## src/rtl/uart_pkg.sv

```systemverilog
// Shared definitions for the UART receiver: parity modes, receiver FSM states
// and the bit layout of one receive-FIFO entry.
package uart_pkg;

   localparam logic [1:0] PAR_SPACE = 2'b00;
   localparam logic [1:0] PAR_EVEN  = 2'b01;
   localparam logic [1:0] PAR_ODD   = 2'b10;
   localparam logic [1:0] PAR_MARK  = 2'b11;

   typedef enum logic [2:0] {
      IDLE       = 3'd0,
      START      = 3'd1,
      DATA       = 3'd2,
      PARITY     = 3'd3,
      STOP       = 3'd4,
      BREAK_WAIT = 3'd5
   } rx_state_e;

   localparam int unsigned ENTRY_DATA_LSB = 0;
   localparam int unsigned ENTRY_DATA_W   = 8;
   localparam int unsigned ENTRY_PE_BIT   = 8;
   localparam int unsigned ENTRY_FE_BIT   = 9;
   localparam int unsigned ENTRY_BRK_BIT  = 10;
   localparam int unsigned ENTRY_W        = 11;

   function automatic logic maj3(input logic a, input logic b, input logic c);
      return (a & b) | (a & c) | (b & c);
   endfunction

endpackage

```

## src/rtl/uart_fifo.sv

```systemverilog
// Show-ahead FIFO for received frames; a push while full is accepted only if a
// pop happens in the same cycle.
module uart_fifo #(
   parameter int unsigned DEPTH = 16,
   parameter int unsigned WIDTH = 11
) (
   input  logic                     clk,
   input  logic                     rst,
   input  logic                     push_i,
   input  logic [WIDTH-1:0]         push_data_i,
   input  logic                     pop_i,
   output logic [WIDTH-1:0]         rd_data_o,
   output logic                     valid_o,
   output logic                     full_o,
   output logic [$clog2(DEPTH):0]   count_o
);

   localparam int unsigned AW = $clog2(DEPTH);

   logic [WIDTH-1:0] mem_q [DEPTH];
   logic [AW-1:0]    wr_ptr_q, wr_ptr_d;
   logic [AW-1:0]    rd_ptr_q, rd_ptr_d;
   logic [AW:0]      count_q, count_d;
   logic             empty, do_push, do_pop;

   always_comb begin
      empty    = (count_q == '0);
      full_o   = (count_q == (AW+1)'(DEPTH));
      do_pop   = pop_i & ~empty;
      do_push  = push_i & (~full_o | do_pop);
      wr_ptr_d = do_push ? wr_ptr_q + 1'b1 : wr_ptr_q;
      rd_ptr_d = do_pop  ? rd_ptr_q + 1'b1 : rd_ptr_q;
      count_d  = count_q;
      if (do_push && !do_pop) begin
         count_d = count_q + 1'b1;
      end else if (do_pop && !do_push) begin
         count_d = count_q - 1'b1;
      end
   end

   always_ff @(posedge clk) begin
      if (!rst) begin
         wr_ptr_q <= '0;
         rd_ptr_q <= '0;
         count_q  <= '0;
      end else begin
         wr_ptr_q <= wr_ptr_d;
         rd_ptr_q <= rd_ptr_d;
         count_q  <= count_d;
      end
   end

   // Storage needs no reset: the output is forced to zero while empty.
   always_ff @(posedge clk) begin
      if (do_push) begin
         mem_q[wr_ptr_q] <= push_data_i;
      end
   end

   always_comb begin
      valid_o   = ~empty;
      rd_data_o = empty ? '0 : mem_q[rd_ptr_q];
      count_o   = count_q;
   end

endmodule

```

## src/rtl/uart_rx_fifo.sv

```systemverilog
// UART receiver with majority-vote bit sampling, parity/framing/break
// detection and a show-ahead receive FIFO with sticky overflow.
module uart_rx_fifo
   import uart_pkg::*;
#(
   parameter int unsigned DEPTH     = 16,
   parameter int unsigned DIV_WIDTH = 24
) (
   input  logic                     clk,
   input  logic                     rst,
   input  logic                     rx,
   input  logic [1:0]               dataBits,
   input  logic                     hasParity,
   input  logic [1:0]               parityMode,
   input  logic                     extraStopBit,
   input  logic [DIV_WIDTH-1:0]     clockDivisor,
   output logic [7:0]               rdData,
   output logic                     rdParityError,
   output logic                     rdFramingError,
   output logic                     rdBreak,
   output logic                     rdValid,
   input  logic                     rdReq,
   output logic [$clog2(DEPTH):0]   count,
   output logic                     overflow,
   input  logic                     clearOverflow
);

   logic                 rx_meta_q, rx_sync_q, rx_prev_q;
   logic [1:0]           hist_q;
   rx_state_e            state_q, state_d;
   logic [DIV_WIDTH-1:0] cnt_q, cnt_d, div_q, div_d, div_eff;
   logic [2:0]           bits_m1_q, bits_m1_d, bit_idx_q, bit_idx_d;
   logic                 has_par_q, has_par_d, two_stop_q, two_stop_d;
   logic [1:0]           par_mode_q, par_mode_d;
   logic                 stop_idx_q, stop_idx_d;
   logic [7:0]           data_q, data_d;
   logic                 ones_q, ones_d, all_zero_q, all_zero_d;
   logic                 pe_q, pe_d, fe_q, fe_d;
   logic                 push_q, push_d;
   logic [ENTRY_W-1:0]   entry_q, entry_d;
   logic                 overflow_q, overflow_d;
   logic                 start_edge, sample, vote, brk;
   logic                 fifo_full, fifo_pop;
   logic [ENTRY_W-1:0]   fifo_rd;

   always_comb begin
      div_eff    = (clockDivisor < DIV_WIDTH'(4)) ? DIV_WIDTH'(4) : clockDivisor;
      start_edge = rx_prev_q & ~rx_sync_q;
      sample     = (cnt_q == '0);
      vote       = maj3(hist_q[1], hist_q[0], rx_sync_q);
      brk        = 1'b0;

      state_d    = state_q;
      cnt_d      = sample ? div_q - DIV_WIDTH'(1) : cnt_q - DIV_WIDTH'(1);
      div_d      = div_q;
      bits_m1_d  = bits_m1_q;
      has_par_d  = has_par_q;
      par_mode_d = par_mode_q;
      two_stop_d = two_stop_q;
      bit_idx_d  = bit_idx_q;
      stop_idx_d = stop_idx_q;
      data_d     = data_q;
      ones_d     = ones_q;
      all_zero_d = all_zero_q;
      pe_d       = pe_q;
      fe_d       = fe_q;
      push_d     = 1'b0;
      entry_d    = entry_q;

      case (state_q)
         IDLE: begin
            if (start_edge) begin
               state_d    = START;
               div_d      = div_eff;
               // Counter reaches zero exactly floor(D/2) cycles after the edge.
               cnt_d      = (div_eff >> 1) - DIV_WIDTH'(1);
               bits_m1_d  = {1'b0, dataBits} + 3'd4;
               has_par_d  = hasParity;
               par_mode_d = parityMode;
               two_stop_d = extraStopBit;
               bit_idx_d  = '0;
               stop_idx_d = 1'b0;
               data_d     = '0;
               ones_d     = 1'b0;
               all_zero_d = 1'b1;
               pe_d       = 1'b0;
               fe_d       = 1'b0;
            end
         end
         START: begin
            if (sample) begin
               state_d = vote ? IDLE : DATA;
            end
         end
         DATA: begin
            if (sample) begin
               data_d[bit_idx_q] = vote;
               ones_d     = ones_q ^ vote;
               all_zero_d = all_zero_q & ~vote;
               if (bit_idx_q == bits_m1_q) begin
                  state_d = has_par_q ? PARITY : STOP;
               end else begin
                  bit_idx_d = bit_idx_q + 3'd1;
               end
            end
         end
         PARITY: begin
            if (sample) begin
               all_zero_d = all_zero_q & ~vote;
               case (par_mode_q)
                  PAR_EVEN:  pe_d = ones_q ^ vote;
                  PAR_ODD:   pe_d = ~(ones_q ^ vote);
                  PAR_SPACE: pe_d = vote;
                  default:   pe_d = ~vote;
               endcase
               state_d = STOP;
            end
         end
         STOP: begin
            if (sample) begin
               fe_d       = fe_q | ~vote;
               all_zero_d = all_zero_q & ~vote;
               if (stop_idx_q == two_stop_q) begin
                  brk     = all_zero_q & ~vote;
                  push_d  = 1'b1;
                  entry_d = '0;
                  if (brk) begin
                     entry_d[ENTRY_BRK_BIT] = 1'b1;
                     state_d = BREAK_WAIT;
                  end else begin
                     entry_d[ENTRY_DATA_LSB +: ENTRY_DATA_W] = data_q;
                     entry_d[ENTRY_PE_BIT] = pe_q;
                     entry_d[ENTRY_FE_BIT] = fe_q | ~vote;
                     state_d = IDLE;
                  end
               end else begin
                  stop_idx_d = 1'b1;
               end
            end
         end
         BREAK_WAIT: begin
            if (rx_sync_q) begin
               state_d = IDLE;
            end
         end
         default: state_d = IDLE;
      endcase
   end

   always_comb begin
      fifo_pop   = rdReq & rdValid;
      overflow_d = (overflow_q & ~clearOverflow) | (push_q & fifo_full & ~fifo_pop);
   end

   always_ff @(posedge clk) begin
      if (!rst) begin
         rx_meta_q  <= 1'b1;
         rx_sync_q  <= 1'b1;
         rx_prev_q  <= 1'b1;
         hist_q     <= 2'b11;
         state_q    <= IDLE;
         cnt_q      <= '0;
         div_q      <= DIV_WIDTH'(4);
         bits_m1_q  <= '0;
         has_par_q  <= 1'b0;
         par_mode_q <= PAR_SPACE;
         two_stop_q <= 1'b0;
         bit_idx_q  <= '0;
         stop_idx_q <= 1'b0;
         data_q     <= '0;
         ones_q     <= 1'b0;
         all_zero_q <= 1'b0;
         pe_q       <= 1'b0;
         fe_q       <= 1'b0;
         push_q     <= 1'b0;
         entry_q    <= '0;
         overflow_q <= 1'b0;
      end else begin
         rx_meta_q  <= rx;
         rx_sync_q  <= rx_meta_q;
         rx_prev_q  <= rx_sync_q;
         hist_q     <= {hist_q[0], rx_sync_q};
         state_q    <= state_d;
         cnt_q      <= cnt_d;
         div_q      <= div_d;
         bits_m1_q  <= bits_m1_d;
         has_par_q  <= has_par_d;
         par_mode_q <= par_mode_d;
         two_stop_q <= two_stop_d;
         bit_idx_q  <= bit_idx_d;
         stop_idx_q <= stop_idx_d;
         data_q     <= data_d;
         ones_q     <= ones_d;
         all_zero_q <= all_zero_d;
         pe_q       <= pe_d;
         fe_q       <= fe_d;
         push_q     <= push_d;
         entry_q    <= entry_d;
         overflow_q <= overflow_d;
      end
   end

   uart_fifo #(
      .DEPTH (DEPTH),
      .WIDTH (ENTRY_W)
   ) u_fifo (
      .clk         (clk),
      .rst         (rst),
      .push_i      (push_q),
      .push_data_i (entry_q),
      .pop_i       (fifo_pop),
      .rd_data_o   (fifo_rd),
      .valid_o     (rdValid),
      .full_o      (fifo_full),
      .count_o     (count)
   );

   always_comb begin
      rdData         = fifo_rd[ENTRY_DATA_LSB +: ENTRY_DATA_W];
      rdParityError  = fifo_rd[ENTRY_PE_BIT];
      rdFramingError = fifo_rd[ENTRY_FE_BIT];
      rdBreak        = fifo_rd[ENTRY_BRK_BIT];
      overflow       = overflow_q;
   end

endmodule
```

## config.mk

```make
export PLATFORM = ihp-sg13g2
export DESIGN_NAME = uart_rx_fifo
export DESIGN_NICKNAME = d
export VERILOG_FILES = /design/src/rtl/uart_pkg.sv /design/src/rtl/uart_fifo.sv /design/src/rtl/uart_rx_fifo.sv
export SDC_FILE = /design/constraint.sdc
export NUM_CORES = 1
export LEC_CHECK = 0
export BUFFER_PORTS_ARGS = -buffer_cell sg13g2_buf_4
export CAP_MARGIN = 30
export CORE_MARGIN = 18
export CORE_UTILIZATION = 55
export CTS_CLUSTER_DIAMETER = 60
export DETAILED_ROUTE_END_ITERATION = 7
export PLACE_DENSITY = 0.86
export SYNTH_ARGS = -nofsm -noshare
export SYNTH_HDL_FRONTEND = slang
export SYNTH_SLANG_ARGS = --single-unit
```

## constraint.sdc

```tcl
create_clock -name clk -period 2.1 [get_ports clk]
set_clock_uncertainty 0.1 [all_clocks]
set_input_delay 0.63 -clock clk [delete_from_list [all_inputs] [get_ports clk]]
set_output_delay 0.63 -clock clk [all_outputs]
set_load 0.05 [all_outputs]
```

## ihp-sg13g2_excerpts/config.mk

```make
# From ihp-sg13g2/config.mk (excerpt)
# The design's config.mk overrides what is set with ?=.
export DONT_USE_CELLS += \
sg13g2_lgcp_1 \
sg13g2_sighold \
sg13g2_slgcp_1 \
sg13g2_dfrbp_2
export IO_PLACER_V ?= Metal2
export IO_PLACER_H ?= Metal3
export CORE_MARGIN ?= 17.5
export PLACE_DENSITY ?= 0.65
export MIN_ROUTING_LAYER    ?= Metal2
export MAX_ROUTING_LAYER    ?= Metal5
```

## ihp-sg13g2_excerpts/tech.lef

```lef
# From ihp-sg13g2/lef/sg13g2_tech.lef (excerpt)
LAYER Metal1
  TYPE ROUTING ;
  DIRECTION HORIZONTAL ;
  PITCH 0.42 ;
  WIDTH 0.16 ;
END Metal1
LAYER Metal2
  TYPE ROUTING ;
  DIRECTION VERTICAL ;
  PITCH 0.48 ;
  WIDTH 0.20 ;
END Metal2
LAYER Metal3
  TYPE ROUTING ;
  DIRECTION HORIZONTAL ;
  PITCH 0.42 ;
  WIDTH 0.20 ;
END Metal3
LAYER Metal4
  TYPE ROUTING ;
  DIRECTION VERTICAL ;
  PITCH 0.48 ;
  WIDTH 0.20 ;
END Metal4
LAYER Metal5
  TYPE ROUTING ;
  DIRECTION HORIZONTAL ;
  PITCH 0.42 ;
  WIDTH 0.20 ;
END Metal5
# From ihp-sg13g2/lef/sg13g2_stdcell.lef (excerpt)
SITE CoreSite
  CLASS CORE ;
  SIZE 0.48 BY 3.78 ;
END CoreSite
```

## ihp-sg13g2_excerpts/setRC.tcl

```tcl
# From ihp-sg13g2/setRC.tcl (excerpt)
# kohm/um and pF/um, for estimates until the routed wires are extracted.
set_layer_rc -layer Metal2 -resistance 2.53519E-03 -capacitance 1.69121E-04
set_layer_rc -layer Metal3 -resistance 1.54329E-03 -capacitance 1.82832E-04
set_layer_rc -layer Metal4 -resistance 6.31424E-04 -capacitance 1.66454E-04
set_layer_rc -layer Metal5 -resistance 6.84051E-04 -capacitance 8.57431E-05
set_wire_rc -signal -resistance 2.07259E-03 -capacitance 1.73072E-04
set_wire_rc -clock -resistance 2.48603E-03 -capacitance 1.44812E-04
```

## ihp-sg13g2_excerpts/cells.lib

```liberty
/* An excerpt, not the whole library; the values are those that the flow read. It holds, for a
   selection of cell families, the type with the most instances after synthesis (run 1). Some cells
   of the worst setup path after layout (run 1) are included. Some of that path's arcs have their
   delay table, in full. Of an arc's conditions, only those that set its delay on the path are kept.
   Further tables are examples, with their first few index points only. Everything else is left out.
   */
/* ihp-sg13g2/lib/sg13g2_stdcell_typ_1p20V_25C.lib */
library (sg13g2_stdcell_typ_1p20V_25C) {
  delay_model : table_lookup;
  capacitive_load_unit (1,pf);
  leakage_power_unit : "1pW";
  time_unit : "1ns";
  voltage_unit : "1V";
  nom_temperature : 25;
  nom_voltage : 1.2;
  operating_conditions (sg13g2_stdcell_typ_1p20V_25C) {
    process : 1;
    temperature : 25;
    voltage : 1.2;
  }
  lu_table_template (TIMING_DELAY_7x7ds1) {
    variable_1 : input_net_transition;
    variable_2 : total_output_net_capacitance;
  }
  power_lut_template (passive_POWER_7x1ds1) {
    variable_1 : input_transition_time;
  }
  cell (sg13g2_buf_8) {
    area : 23.5872;
    pin (X) {
      direction : "output";
      function : "A";
      timing () {
        related_pin : "A";
        timing_sense : positive_unate;
        timing_type : combinational;
        cell_fall (TIMING_DELAY_7x7ds1) {
          index_1 ("0.0186, 0.0966, 0.174, 0.3294, 0.6408, 1.263, 2.5074");
          index_2 ("0.001, 0.1872, 0.312, 0.5184, 0.864, 1.44, 2.4");
          values ( \
            "0.0630408, 0.128584, 0.164302, 0.222447, 0.319423, 0.480942, 0.749679", \
            "0.100198, 0.166951, 0.202729, 0.260967, 0.357986, 0.519298, 0.787991", \
            "0.124937, 0.193854, 0.229647, 0.287936, 0.384826, 0.546217, 0.814808", \
            "0.160674, 0.234479, 0.270332, 0.328381, 0.425315, 0.58644, 0.855168", \
            "0.209615, 0.292884, 0.329405, 0.386781, 0.483137, 0.643491, 0.912004", \
            "0.270826, 0.368124, 0.405768, 0.465241, 0.5607, 0.720198, 0.98756", \
            "0.347584, 0.465706, 0.509064, 0.569767, 0.666411, 0.82741, 1.09411" \
          );
        }
      }
    }
    pin (A) {
      direction : "input";
      capacitance : 0.00856578;
    }
  }
  cell (sg13g2_dfrbpq_1) {
    area : 48.9888;
    cell_leakage_power : 510.516;
    pin (Q) {
      direction : "output";
      function : "IQ";
    }
    pin (CLK) {
      direction : "input";
      capacitance : 0.00276968;
      internal_power () {
        rise_power (passive_POWER_7x1ds1) {
          index_1 ("0.0186, 0.0966");
          values ( \
            "0.0110468, 0.0106605" \
          );
        }
      }
    }
    pin (D) {
      direction : "input";
      capacitance : 0.00141962;
    }
    pin (RESET_B) {
      direction : "input";
      capacitance : 0.00508666;
    }
    ff (IQ,IQN) {
      clear : "RESET_B'";
      clocked_on : "CLK";
      next_state : "D";
    }
  }
  cell (sg13g2_mux2_1) {
    area : 18.144;
    cell_leakage_power : 246.339;
    pin (X) {
      direction : "output";
      function : "(!S*A0)+(S*A1)";
    }
    pin (A0) {
      direction : "input";
      capacitance : 0.00278055;
    }
    pin (A1) {
      direction : "input";
      capacitance : 0.00288461;
    }
    pin (S) {
      direction : "input";
      capacitance : 0.00505031;
    }
  }
  cell (sg13g2_mux4_1) {
    area : 38.1024;
    pin (X) {
      direction : "output";
      function : "(A0*(!S0*!S1))+(A1*(S0*!S1))+(A2*(!S0*S1))+(A3*(S0*S1))";
      timing () {
        related_pin : "S1";
        timing_sense : negative_unate;
        timing_type : combinational;
        when : "(A0 * !A2 * !S0)";
        cell_fall (TIMING_DELAY_7x7ds1) {
          index_1 ("0.0186, 0.0966, 0.174, 0.3294, 0.6408, 1.263, 2.5074");
          index_2 ("0.001, 0.0234, 0.039, 0.0648, 0.108, 0.18, 0.3");
          values ( \
            "0.10757, 0.187725, 0.227155, 0.288156, 0.384656, 0.544167, 0.809322", \
            "0.14176, 0.220658, 0.260218, 0.320721, 0.417458, 0.57696, 0.842318", \
            "0.163474, 0.241906, 0.281089, 0.341114, 0.437953, 0.597489, 0.862644", \
            "0.193493, 0.271724, 0.310685, 0.370476, 0.46678, 0.625706, 0.890717", \
            "0.236059, 0.314133, 0.353394, 0.413567, 0.509536, 0.668131, 0.93233", \
            "0.29287, 0.371868, 0.411329, 0.471705, 0.568457, 0.727318, 0.99131", \
            "0.36921, 0.450182, 0.490405, 0.551917, 0.650193, 0.81168, 1.07771" \
          );
        }
      }
    }
    pin (A0) {
      direction : "input";
      capacitance : 0.0027824;
    }
    pin (A1) {
      direction : "input";
      capacitance : 0.00275974;
    }
    pin (A2) {
      direction : "input";
      capacitance : 0.00278105;
    }
    pin (A3) {
      direction : "input";
      capacitance : 0.00284281;
    }
    pin (S0) {
      direction : "input";
      capacitance : 0.00824878;
    }
    pin (S1) {
      direction : "input";
      capacitance : 0.00501805;
    }
  }
  cell (sg13g2_nand2_1) {
    area : 7.2576;
    cell_leakage_power : 81.2456;
    pin (Y) {
      direction : "output";
      function : "!(A*B)";
    }
    pin (A) {
      direction : "input";
      capacitance : 0.00288593;
    }
    pin (B) {
      direction : "input";
      capacitance : 0.00297812;
    }
  }
}
```

# ---- The excerpt's cells in the synthesized netlist (run 1)
# cell_type count area_um2
set synth_cell_usage {}
lappend synth_cell_usage {dfrbpq_1 284 13912.8}
lappend synth_cell_usage {mux2_1 183 3320.4}
lappend synth_cell_usage {nand2_1 117 849.1}
lappend synth_cell_usage {mux4_1 53 2019.4}
lappend synth_cell_usage {{other types (29)} 655 6138.0}
lappend synth_cell_usage {total 1292 26239.7}

# ---- Worst setup path after layout (run 1), arc by arc
# Extracted parasitics: loads include the wires, and delays are computed at the effective capacitance, not at the whole load.
dict set report layout_path_start {
  kind {register -> output}
  launch_clock_arrival_ns 0.3049
}
# cell_type arc edges wire_delay_in_ns input_slew_ns load_pF cell_delay_ns out_arrival_ns
set layout_arcs {}
lappend layout_arcs {dfrbpq_1 CLK->Q rise->rise 0.0000 0.0244 0.0135 0.1955 0.5004}
lappend layout_arcs {buf_4 A->X rise->rise 0.0001 0.0635 0.0557 0.1392 0.6396}
lappend layout_arcs {buf_2 A->X rise->rise 0.0018 0.0708 0.0432 0.1461 0.7875}
lappend layout_arcs {mux4_1 S1->X rise->fall 0.0006 0.0971 0.0132 0.1848 0.9730}
lappend layout_arcs {mux4_1 A0->X fall->fall 0.0004 0.0694 0.0081 0.2059 1.1792}
lappend layout_arcs {and2_1 B->X fall->fall 0.0001 0.0522 0.0098 0.0994 1.2787}
lappend layout_arcs {buf_8 A->X fall->fall 0.0001 0.0406 0.0550 0.0919 1.3708}
dict set report layout_capture {
  arrival_ns 1.3721
  required_time_ns 1.3700
  slack_ns -0.0021
}

==> summary.txt, run 1 <==
STA
  – Post-route setup slack: -0.00212 ns
  – Setup repair after global routing missed its margin: true
  – Slew margin rel.: 82.5%
  – Worst Tran Pin Value: 0.438 ns
  – Setup_tns: -0.00212 ns
  – Max-fanout violation count: 0
  – Hold Vio Cnt, Final: 0
  – Fmax: between 400 and 500 MHz
  – Final setup violation count: 1
  – Crit path time final: 2.10 ns
  – Final period util: 100%
  – Final max-slew violation count: 0
  – Hold slack final: around 0.17 ns

Critical path
  – CP cell instances: buf_4 -> buf_2 -> mux4_1 -> mux4_1 -> and2_1 -> buf_8
  – WP data arrival: about 1.4 ns
  – Buf/Inv on CP: 3
  – Largest delay share family, worst path: multiplexers
  – Worst Path Required: about 1.4 ns
  – Setup crit end kind: output port
  – Critical Path Fanout Max: 6
  – CP max stage cell: mux4_1
  – Crit-path most repeated cell: mux4_1
  – Crit-path max cell delay: 0.21 ns
  – Critical Path Start Type: flip-flop
  – Critical setup path kind: reg2out

Route
  – DR vias: 10900
  – Drt via density: about 6.3
  – Metal3 WL post-DR: around 20 mm
  – Wl on Metal2: 28.3 mm
  – Routed len/inst: 29.2 microns
  – DRT Pass-1 Iters: 4
  – DRT antenna net count: 0
  – WL final: about 51 mm
  – WL Metal4: 2.20 mm
  – DRC viols: 0
  – Iteration-0 DRC Markers: between 700 and 800

Finish
  – P&R area growth vs syn: 21.9%
  – Number of diodes: 0
  – Share of cells above drive strength 1: 9.71%
  – Nets: 1757
  – Final Instance Area: 0.0320 sq mm
  – Final Core Density: 68.1%
  – Non-filler cells, final: 1731

Status
  – Outcome: complete, but fails checks
  – Violated checks: setup timing

Synthesis
  – Post-Syn Area: 0.0262 sq mm
  – YS warnings: 1
  – Register area share after synthesis: 53.0%
  – Largest area contributor in the netlist: dfrbpq_1
  – Mapped Cells: 1292
  – Register bit total from synthesis: 284
  – Top post-synthesis cells by area: dfrbpq_1 53%, mux2_1 13%, mux4_1 7.7%
  – Share of the synthesized area in the top cell type: around 53%
  – Top FF cell, synth: dfrbpq_1
  – Synthesized area per cell: 20.3 sq um
  – Synth cell types: 33

Clock network
  – Root buffer cell: buf_8
  – Clock Pin Slew Worst Setup and Hold Paths: 0.02 ns
  – Clock Path Buffers: 3
  – Clk Latency, worst-skew pair: just over 0.3 ns
  – # clock sinks: ~280
  – H-tree level count: 3
  – CTS tree: done
  – TritonCTS Buffers: 47

Pwr
  – Cell Pwr Density: 442 mW/mm^2
  – Maximum vdd drop: 11800 uV
  – Pleak: 1170 nW
  – Post-layout power: 14.1 mW

Min path
  – Worst hold path type: reg2reg

Job
  – Max-Cap Viols: 0

Global routing
  – Initial antenna violation count: 0
  – Total GRT Usage: 10.0%
  – Overflow after GRT: 0
  – First-pass GRT wire length: 77.4 mm
  – Number of global-route vias before repair: 11000
  – Largest net degree at the start of global routing: 9

Placed design
  – Placed cell areas: 0.0295 sq mm
  – Detailed Place HPWL: about 35 mm
  – GP Congestion: 0.502
  – PortBufs: 52
  – Setup WS pre-CTS: about 0.054 ns
  – Dpl cells: 1669

Floorplan
  – Initial Util: 55.9%
  – Well tap count: 0
  – Die area: 0.0647 sq mm
  – Std cell rows: 57
  – IO Pins: 53
  – Core Region: 0.0470 sq mm
  – Die Wd: 254 microns
  – Die Y: 254 microns
## cell families (layout without fill, tap and decap cells)
| group | after synthesis | after routing | synth area share, % |
|---|---|---|---|
| simple gates | 402 | 402 | 13.5 |
| flops | 284 | 284 | 53.0 |
| mux | 236 | 236 | 20.3 |
| compound gates | 194 | 194 | 7.17 |
| buf+inv | 140 | 296 | 3.95 |
| xor+xnor | 35 | 35 | 1.94 |
| other cells | 1 | 284 | 0.0277 |
## sequential cells by signal, summed over array words and instances, names as in the netlist, 2 cells and up, named ones only
register	count
entry_q	11
state_q	3
bits_m1_q	3
cnt_q	24
div_q	24
par_mode_q	2
u_fifo.mem_q	176
u_fifo.wr_ptr_q	4
hist_q	2
u_fifo.count_o	5
u_fifo.rd_ptr_q	4
data_q	8
bit_idx_q	3
## routing by layer
metal | vias to the layer above | GRT usage [%] | share of wire (%)
Metal2 | 5056 | 27.1 | 56
Metal1 | 5467 | - | -
Metal3 | 384 | 14.1 | 40
Metal4 | 2 | 0.302 | 4.3
Metal5 | - | 0 | 0.057
## layout make-up
| cell class | instances | area, sq um |
|---|---|---|
| clock buffers | 51 | 2100 |
| clock inverters | 7 | 45.4 |
| fillers | 1997 | 15000 |
| inverters | 24 | 132 |
| multi-input cells | 867 | 11300 |
| flip-flops and latches | 284 | 13900 |
| tie cells | 284 | 2060 |
| repair buffers | 214 | 2430 |
## path summary, 6_finish.rpt
check             startpoint              to  slack, ns  cells past startpoint
hold / removal     rx_meta_q       rx_sync_q       0.17                      1
hold reg to reg    rx_meta_q       rx_sync_q       0.17                      1
setup reg to reg    cnt_q[0]       cnt_q[17]       0.21                      7
setup / recovery   flip-flop  rdFramingError     -0.002                      6
## layout by cell type (no fill, tap or decap), types with 5 or more instances in the layout
cell,instances
tiehi,284
dfrbpq_1,281
mux2_1,183
buf_1,119
nand2_1,117
a21oi_1,91
o21ai_1,72
nor2_1,68
mux4_1,53
buf_4,49
buf_16,44
buf_8,33
and2_1,31
nand3_1,30
inv_1,26
nand2b_1,24
nor3_1,24
nor4_1,23
buf_2,20
xnor2_1,18
xor2_1,17
nand4_1,17
nor2b_1,16
or2_1,14
a221oi_1,13
a21o_1,12
or3_1,11
or4_1,9
inv_2,5
## cell usage after synthesis (all sizes together), types with 12 or more instances
| master | instances |
|---|---|
| a21oi | 93 |
| nor2b | 16 |
| nor2 | 72 |
| a21o | 12 |
| a221oi | 13 |
| xnor2 | 18 |
| buf | 116 |
| nand3 | 30 |
| nor4 | 26 |
| nand2b | 24 |
| or2 | 14 |
| and2 | 33 |
| o21ai | 72 |
| mux2 | 183 |
| dfrbpq | 284 |
| nand2 | 117 |
| xor2 | 17 |
| mux4 | 53 |
| nor3 | 27 |
| nand4 | 17 |
| inv | 24 |
## repair_timing
item	4_1_cts	5_1_grt
hold buffers	0	0
gates resized for setup	43	8
pin swaps	1	0
setup buffers	2	2
setup endpoints to repair	11	11
## power by group
group / internal, mW / total (mW) / switching [mW]
sequential: 7.53 / 7.63 / 0.101
combinational: 0.750 / 1.65 / 0.903
clock: 3.19 / 4.85 / 1.66
No activity file was read; power rests on OpenSTA's default activity.
==> run 2, diff against run 1 <==
BUFFER_PORTS_ARGS = default   (was -buffer_cell sg13g2_buf_4)
DONT_BUFFER_PORTS = 1   (was default)
PLACE_DENSITY = 0.84   (was 0.86)
==> run 2 against run 1 <==
  * Register-to-register slack worse by 0.03 ns
  * Combinational power decreased by 4%
  * Maximum frequency decreased by 0.29%
  * The run still ends with setup timing unresolved
==> summary.txt, run 2 (synthesis results as in run 1) <==
Global routing
  – Total GRT Usage: 9.83% (-0.18 points)
  – Overflow after GRT: 0 (unchanged)
  – First-pass GRT wire length: 76.3 mm (-1.5%)
  – Initial antenna violation count: 0 (unchanged)
  – Largest net degree at the start of global routing: 30 (+21)
  – Number of global-route vias before repair: 11000 (-0.15%)

Critical path
  – Worst Path Required: 1.37 ns (about the same)
  – Worst path depth: 6 (unchanged)
  – Critical setup path kind: reg2out
  – Crit path capture: rdFramingError
  – Buf/Inv on CP: 3 (unchanged)
  – Register-to-Register Setup Slack: 0.18 ns (-0.03 ns)
  – Setup crit end kind: output port
  – Crit-path max cell delay: 0.23 ns (+0.02 ns)
  – Largest delay share family, worst path: multiplexers
  – WP data arrival: 1.38 ns (about the same)
  – R2R cell count: 8 (+1)
  – Reg2reg end: cnt_q[23]
  – Critical Path Fanout Max: 8 (+2)
  – CP cell instances: buf_16 -> buf_16 -> mux4_1 -> mux4_1 -> and2_1 -> buf_8
  – Reg2reg start: cnt_q[0]
  – CP max stage cell: dfrbpq_2
  – Critical Path Start Type: flip-flop

Status
  – Violated checks: setup timing
  – Outcome: complete, but fails checks

Finish
  – Share of cells above drive strength 1: 7.30% (-2.4 points)
  – Final Core Density: 67.1% (-1.1 points)
  – Number of diodes: 0 (unchanged)
  – Nets: 1712 (-2.6%)
  – Commonest non-fill, non-tap cell in the layout: tiehi
  – Multi-input gate area: 0.0113 sq mm (about the same)
  – Max reg flops: 176 (unchanged)
  – Fillers: 2028 (+1.6%)
  – Commonest cells after routing, fill and taps aside: 284 x tiehi, 282 x dfrbpq_1, 183 x mux2_1
  – Largest register by flop count: u_fifo.mem_q
  – Largest regs: u_fifo.mem_q x176, cnt_q x24, div_q x24
  – Reg area: 0.0139 sq mm (about the same)
  – P&R area growth vs syn: 20.1%

Floorplan
  – Well tap count: 0 (unchanged)
  – Initial Util: 55.9% (unchanged)
  – Die Y: 254 microns (unchanged)
  – Die area: 0.0647 sq mm (unchanged)
  – Die Wd: 254 microns (unchanged)
  – Std cell rows: 57 (unchanged)
  – IO Pins: 53 (unchanged)
  – Core Region: 0.0470 sq mm (unchanged)

Route
  – DRT Pass-1 Iters: 5 (+1)
  – DRC viols: 0 (unchanged)
  – Routed len/inst: 28.6 microns (-2.2%)
  – Drt via density: 6.25 (-0.83%)
  – DRT antenna net count: 0 (unchanged)
  – Iteration-0 DRC Markers: 624 (-11%)
  – DR vias: 10500 (-3.5%)
  – WL final: 48.1 mm (-4.8%)

Clock network
  – CTS Hold Bufs: 0 (unchanged)
  – H-tree level count: 3 (unchanged)
  – Clock Path Buffers: 3 (unchanged)
  – # clock sinks: 284 (unchanged)
  – Clk Latency, worst-skew pair: 0.31 ns (about the same)
  – TritonCTS Buffers: 47 (unchanged)
  – CTS tree: done
  – Root buffer cell: buf_8
  – Clock Pin Slew Worst Setup and Hold Paths: 0.02 ns (about the same)

Placed design
  – Detailed Place HPWL: 34.8 mm (-1.1%)
  – Setup WS pre-CTS: 0.0409 ns (-0.0128 ns)
  – GP Congestion: 0.487 (-3.1%)
  – PortBufs: 0 (-100%)

Min path
  – Worst hold path type: reg2reg

Pwr
  – Post-layout power: 14.0 mW (-0.65%)
  – Cell Pwr Density: 446 mW/mm^2 (+0.92%)
  – Pleak: 1190 nW (+1.4%)
  – Maximum vdd drop: 10900 uV (-8.0%)

STA
  – Fmax: 474 MHz (-0.29%)
  – Worst Tran Pin Value: 0.386 ns (-0.0519 ns)
  – Final period util: 100% (+0.29 points)
  – Crit path time final: 2.11 ns (+0.00609 ns)
  – Final setup violation count: 4 (+3)
  – Post-route setup slack: -0.00822 ns (-0.00609 ns)
  – Hold slack final: 0.165 ns (-0.000382 ns)
  – Slew margin rel.: 84.6% (+2.1 points)
  – Max-fanout violation count: 0 (unchanged)
  – Hold Vio Cnt, Final: 0 (unchanged)
  – Final max-slew violation count: 0 (unchanged)
  – Setup repair after global routing missed its margin: true
  – Setup_tns: -0.0250 ns (-0.0229 ns)

Job
  – Max-Cap Viols: 0 (unchanged)
-- run 2: cell types whose count changed in the layout (fill, tap and decap cells not counted), moves of 2 or more --
cell    previous run  this run
inv_1             26        24
buf_8             33        31
inv_2              5         3
buf_4             49         6
buf_16            44        49
buf_2             20        16
-- run 2: repair_timing --
action / in CTS / in global routing
resized for setup: 21 / 10
setup buffers: 7 / 1
setup endpoints to repair: 12 / 11
pin swaps: 6 / 1
-- run 2: power breakdown --
group	total [mW]	switching (mW)	internal (mW)
clock	4.84	1.62	3.22
sequential	7.62	0.0904	7.53
combinational	1.58	0.870	0.713
-- run 2: area by class of cell --
cell class / count / area share [%]
clock buffers: 52 / 6.73
multi-input cells: 867 / 35.9
flip-flops and latches: 284 / 44.2
clock inverters: 4 / 0.0979
inverters: 24 / 0.420
tie cells: 284 / 6.54
repair buffers: 169 / 6.13
-- run 2: worst min path at each step --
stage,startpoint,end,slack [ns],depth (start not counted)
after floorplan,rx_meta_q,rx_sync_q,0.15,1
after global placement,rx_meta_q,rx_sync_q,0.16,1
after detailed placement,rx_meta_q,rx_sync_q,0.16,1
after CTS,rx_meta_q,rx_sync_q,0.17,1
after global routing,rx_meta_q,rx_sync_q,0.19,1
final,rx_meta_q,rx_sync_q,0.16,1
-- run 2: metrics by stage --
stage                     std cells  instance area (sq um)
after floorplan                1575                  28300
after global routing           1684                  31500
after CTS                      1683                  31400
final                          1684                  31500
after detailed placement       1620                  29000
after global placement         1620                  29000
-- run 2: layer usage --
layer	wire length, microns	global-route usage, %	part of all wire, %
Metal5	20	0	0.042
Metal3	19800	14.5	41
Metal2	26500	25.9	55
Metal4	1880	0.148	3.9
==> run 3, diff against run 2 <==
GPL_TIMING_DRIVEN = 0   (was default)
clock period = 2.55 ns   (was 2.1 ns; I/O delays follow)
==> run 3 against run 2 <==
  * The run now ends clean
  * Register-to-register slack improved by 0.14 ns
  * Hold slack improved by 0.0032 ns
  * Routed wire length rose by 11%
  * Sequential share of layout area rose by 0.53 points
  * Cell count rose by 1.8%
  * Highest routed layer unchanged
==> summary.txt, run 3 (synthesis results as in run 1) <==
Status
  – Outcome: finished, final reports clean

Clock network
  – H-tree level count: 3 (unchanged)
  – Clock Path Buffers: 3 (unchanged)
  – Clk Latency, worst-skew pair: 0.31 ns (about the same)
  – CTS tree: done
  – Root buffer cell: buf_8
  – CTS Hold Bufs: 0 (unchanged)
  – TritonCTS Buffers: 47 (unchanged)
  – # clock sinks: 284 (unchanged)
  – Clock Pin Slew Worst Setup and Hold Paths: 0.02 ns (about the same)

STA
  – Setup repair after global routing missed its margin: false
  – Fmax: 409 MHz
  – Worst Tran Pin Value: 0.429 ns (+0.0430 ns)
  – Hold slack final: 0.168 ns (+0.00319 ns)
  – Setup_tns: 0 ns (+0.0250 ns)
  – Final setup violation count: 0 (-4)
  – Final max-slew violation count: 0 (unchanged)
  – Slew margin rel.: 82.9% (-1.7 points)
  – Max-fanout violation count: 0 (unchanged)
  – Hold Vio Cnt, Final: 0 (unchanged)
  – Final period util: 95.9%
  – Crit path time final: about 2.4 ns

Route
  – DR vias: 11000 (+4.2%)
  – WL final: 53.3 mm (+11%)
  – Wl on Metal2: 28.2 mm (+6.5%)
  – Drt via density: 6.40 (+2.4%)
  – Iteration-0 DRC Markers: 718 (+15%)
  – DRT antenna net count: 0 (unchanged)
  – Routed len/inst: 31.1 microns (+8.8%)
  – Top Layer Used: Metal5
  – WL Metal4: 3.04 mm (+62%)
  – DRT Pass-1 Iters: 5 (unchanged)
  – Metal3 WL post-DR: 22.0 mm (+11%)
  – DRC viols: 0 (unchanged)

Critical path
  – Setup crit end kind: output port
  – Crit-path most repeated cell: buf_1
  – Critical Path Fanout Max: 8 (unchanged)
  – Crit-path max cell delay: 0.28 ns (+0.05 ns)
  – Critical Path Start Type: flip-flop
  – Buf/Inv on CP: 3 (unchanged)
  – Critical setup path kind: reg2out
  – Worst Path Required: 1.69 ns (+0.32 ns)
  – CP max stage cell: mux4_1
  – WP data arrival: 1.58 ns (+0.20 ns)
  – CP cell instances: buf_1 -> buf_1 -> buf_2 -> mux4_1 -> and2_2
  – Largest delay share family, worst path: buffers and inverters

Finish
  – Largest regs: u_fifo.mem_q x176, cnt_q x24, div_q x24
  – Share of cells above drive strength 1: 6.94% (-0.36 points)
  – Number of diodes: 0 (unchanged)
  – Final Core Density: 66.3% (-0.76 points)
  – Nets: 1739 (+1.6%)
  – Commonest cells after routing, fill and taps aside: 284 x tiehi, 278 x dfrbpq_1, 183 x mux2_1
  – Commonest non-fill, non-tap cell in the layout: tiehi
  – Max reg flops: 176 (unchanged)
  – Largest register by flop count: u_fifo.mem_q
  – P&R area growth vs syn: 18.7%
  – Fillers: 2067 (+1.9%)

Floorplan
  – IO Pins: 53 (unchanged)
  – Core Region: 0.0470 sq mm (unchanged)
  – Std cell rows: 57 (unchanged)
  – Die area: 0.0647 sq mm (unchanged)
  – Well tap count: 0 (unchanged)
  – Die Y: 254 microns (unchanged)
  – Die Wd: 254 microns (unchanged)
  – Initial Util: 55.9% (unchanged)

Pwr
  – Cell-internal power: 9.35 mW (-18%)
  – Switching part of the total power: 19.0% (+0.57 points)
  – Maximum vdd drop: 8590 uV (-21%)
  – Reg power frac: 54.8% (+0.6 points)
  – Cell Pwr Density: 371 mW/mm^2 (-17%)
  – Clock Power Share: 34.4% (about the same)
  – Pleak: 1190 nW (+0.25%)
  – Net Switching: 2.19 mW (-15%)
  – Combinational share of power: 10.8% (-0.5 points)

Placed design
  – GP Congestion: 0.493 (+1.4%)
  – PortBufs: 0 (unchanged)
  – Detailed Place HPWL: 40.7 mm (+17%)

Global routing
  – Number of global-route vias before repair: 11100 (+1.1%)
  – Overflow after GRT: 0 (unchanged)
  – Largest net degree at the start of global routing: 9 (-70%)
  – Initial antenna violation count: 0 (unchanged)
  – Total GRT Usage: 10.8% (+0.94 points)
  – First-pass GRT wire length: 81.0 mm (+6.2%)

Min path
  – Worst hold path type: reg2reg

Job
  – Max-Cap Viols: 0 (unchanged)
==> run 3: changes by cell type in the layout (fill, tap and decap cells not counted), sizes merged <==
cell and change:
buf +26, inv +4
==> run 3: path summary, 6_finish.rpt <==
path / start / to / slack [ns] / cells past startpoint
worst min-delay path: rx_meta_q / rx_sync_q / 0.17 / 1
worst min register to register: rx_meta_q / rx_sync_q / 0.17 / 1
worst max-delay path: flip-flop / rdData[5] / 0.10 / 5
worst max register to register: u_fifo.count_o[0] / u_fifo.mem_q[9][5] / 0.32 / 11
==> run 3: metal layers <==
layer / global-route usage (%) / up-vias
Metal1: - / 5432
Metal2: 27.9 / 5091
Metal3: 15.9 / 438
Metal4: 0.697 / 6
Metal5: 0 / -
==> run 3: area by class of cell <==
type	instances	area [sq um]	area share, %
Sequential cell	284	13900	44.7
Multi-Input combinational cell	867	11300	36.3
Clock buffer	51	2100	6.73
Tie cell	284	2060	6.62
Buffer	113	904	2.90
Timing Repair Buffer	83	670	2.15
Inverter	24	132	0.425
Clock inverter	8	50.8	0.163
==> run 3: power by group through the flow <==
stage	clock [mW]	combinational [mW]	sequential, mW
finish	3.97	1.25	6.33
CTS	3.98	1.20	6.32
detailed placement	0	1.17	6.35
global route	4.13	1.34	6.33
floorplan	0	0.869	6.33
global placement	0	1.09	6.35
==> run 3: repair_timing <==
action,CTS,global route
setup buffers,1,2
resized for setup,35,8
pin swaps,1,3
setup endpoints to repair,12,10
endpoints found under the hold margin,0,0
==> run 3: stage by stage <==
step           power [mW]  worst slack [ns]  cells  cell area (sq um)
6_report             11.5             0.105   1714              31100
5_1_grt              11.8           0.00142   1714              31100
4_1_cts              11.5           0.00742   1713              31100
3_5_place_dp         7.52            -0.269   1655              28900
3_3_place_gp         7.44            -0.152   1575              28300
2_1_floorplan        7.20             0.268   1575              28300
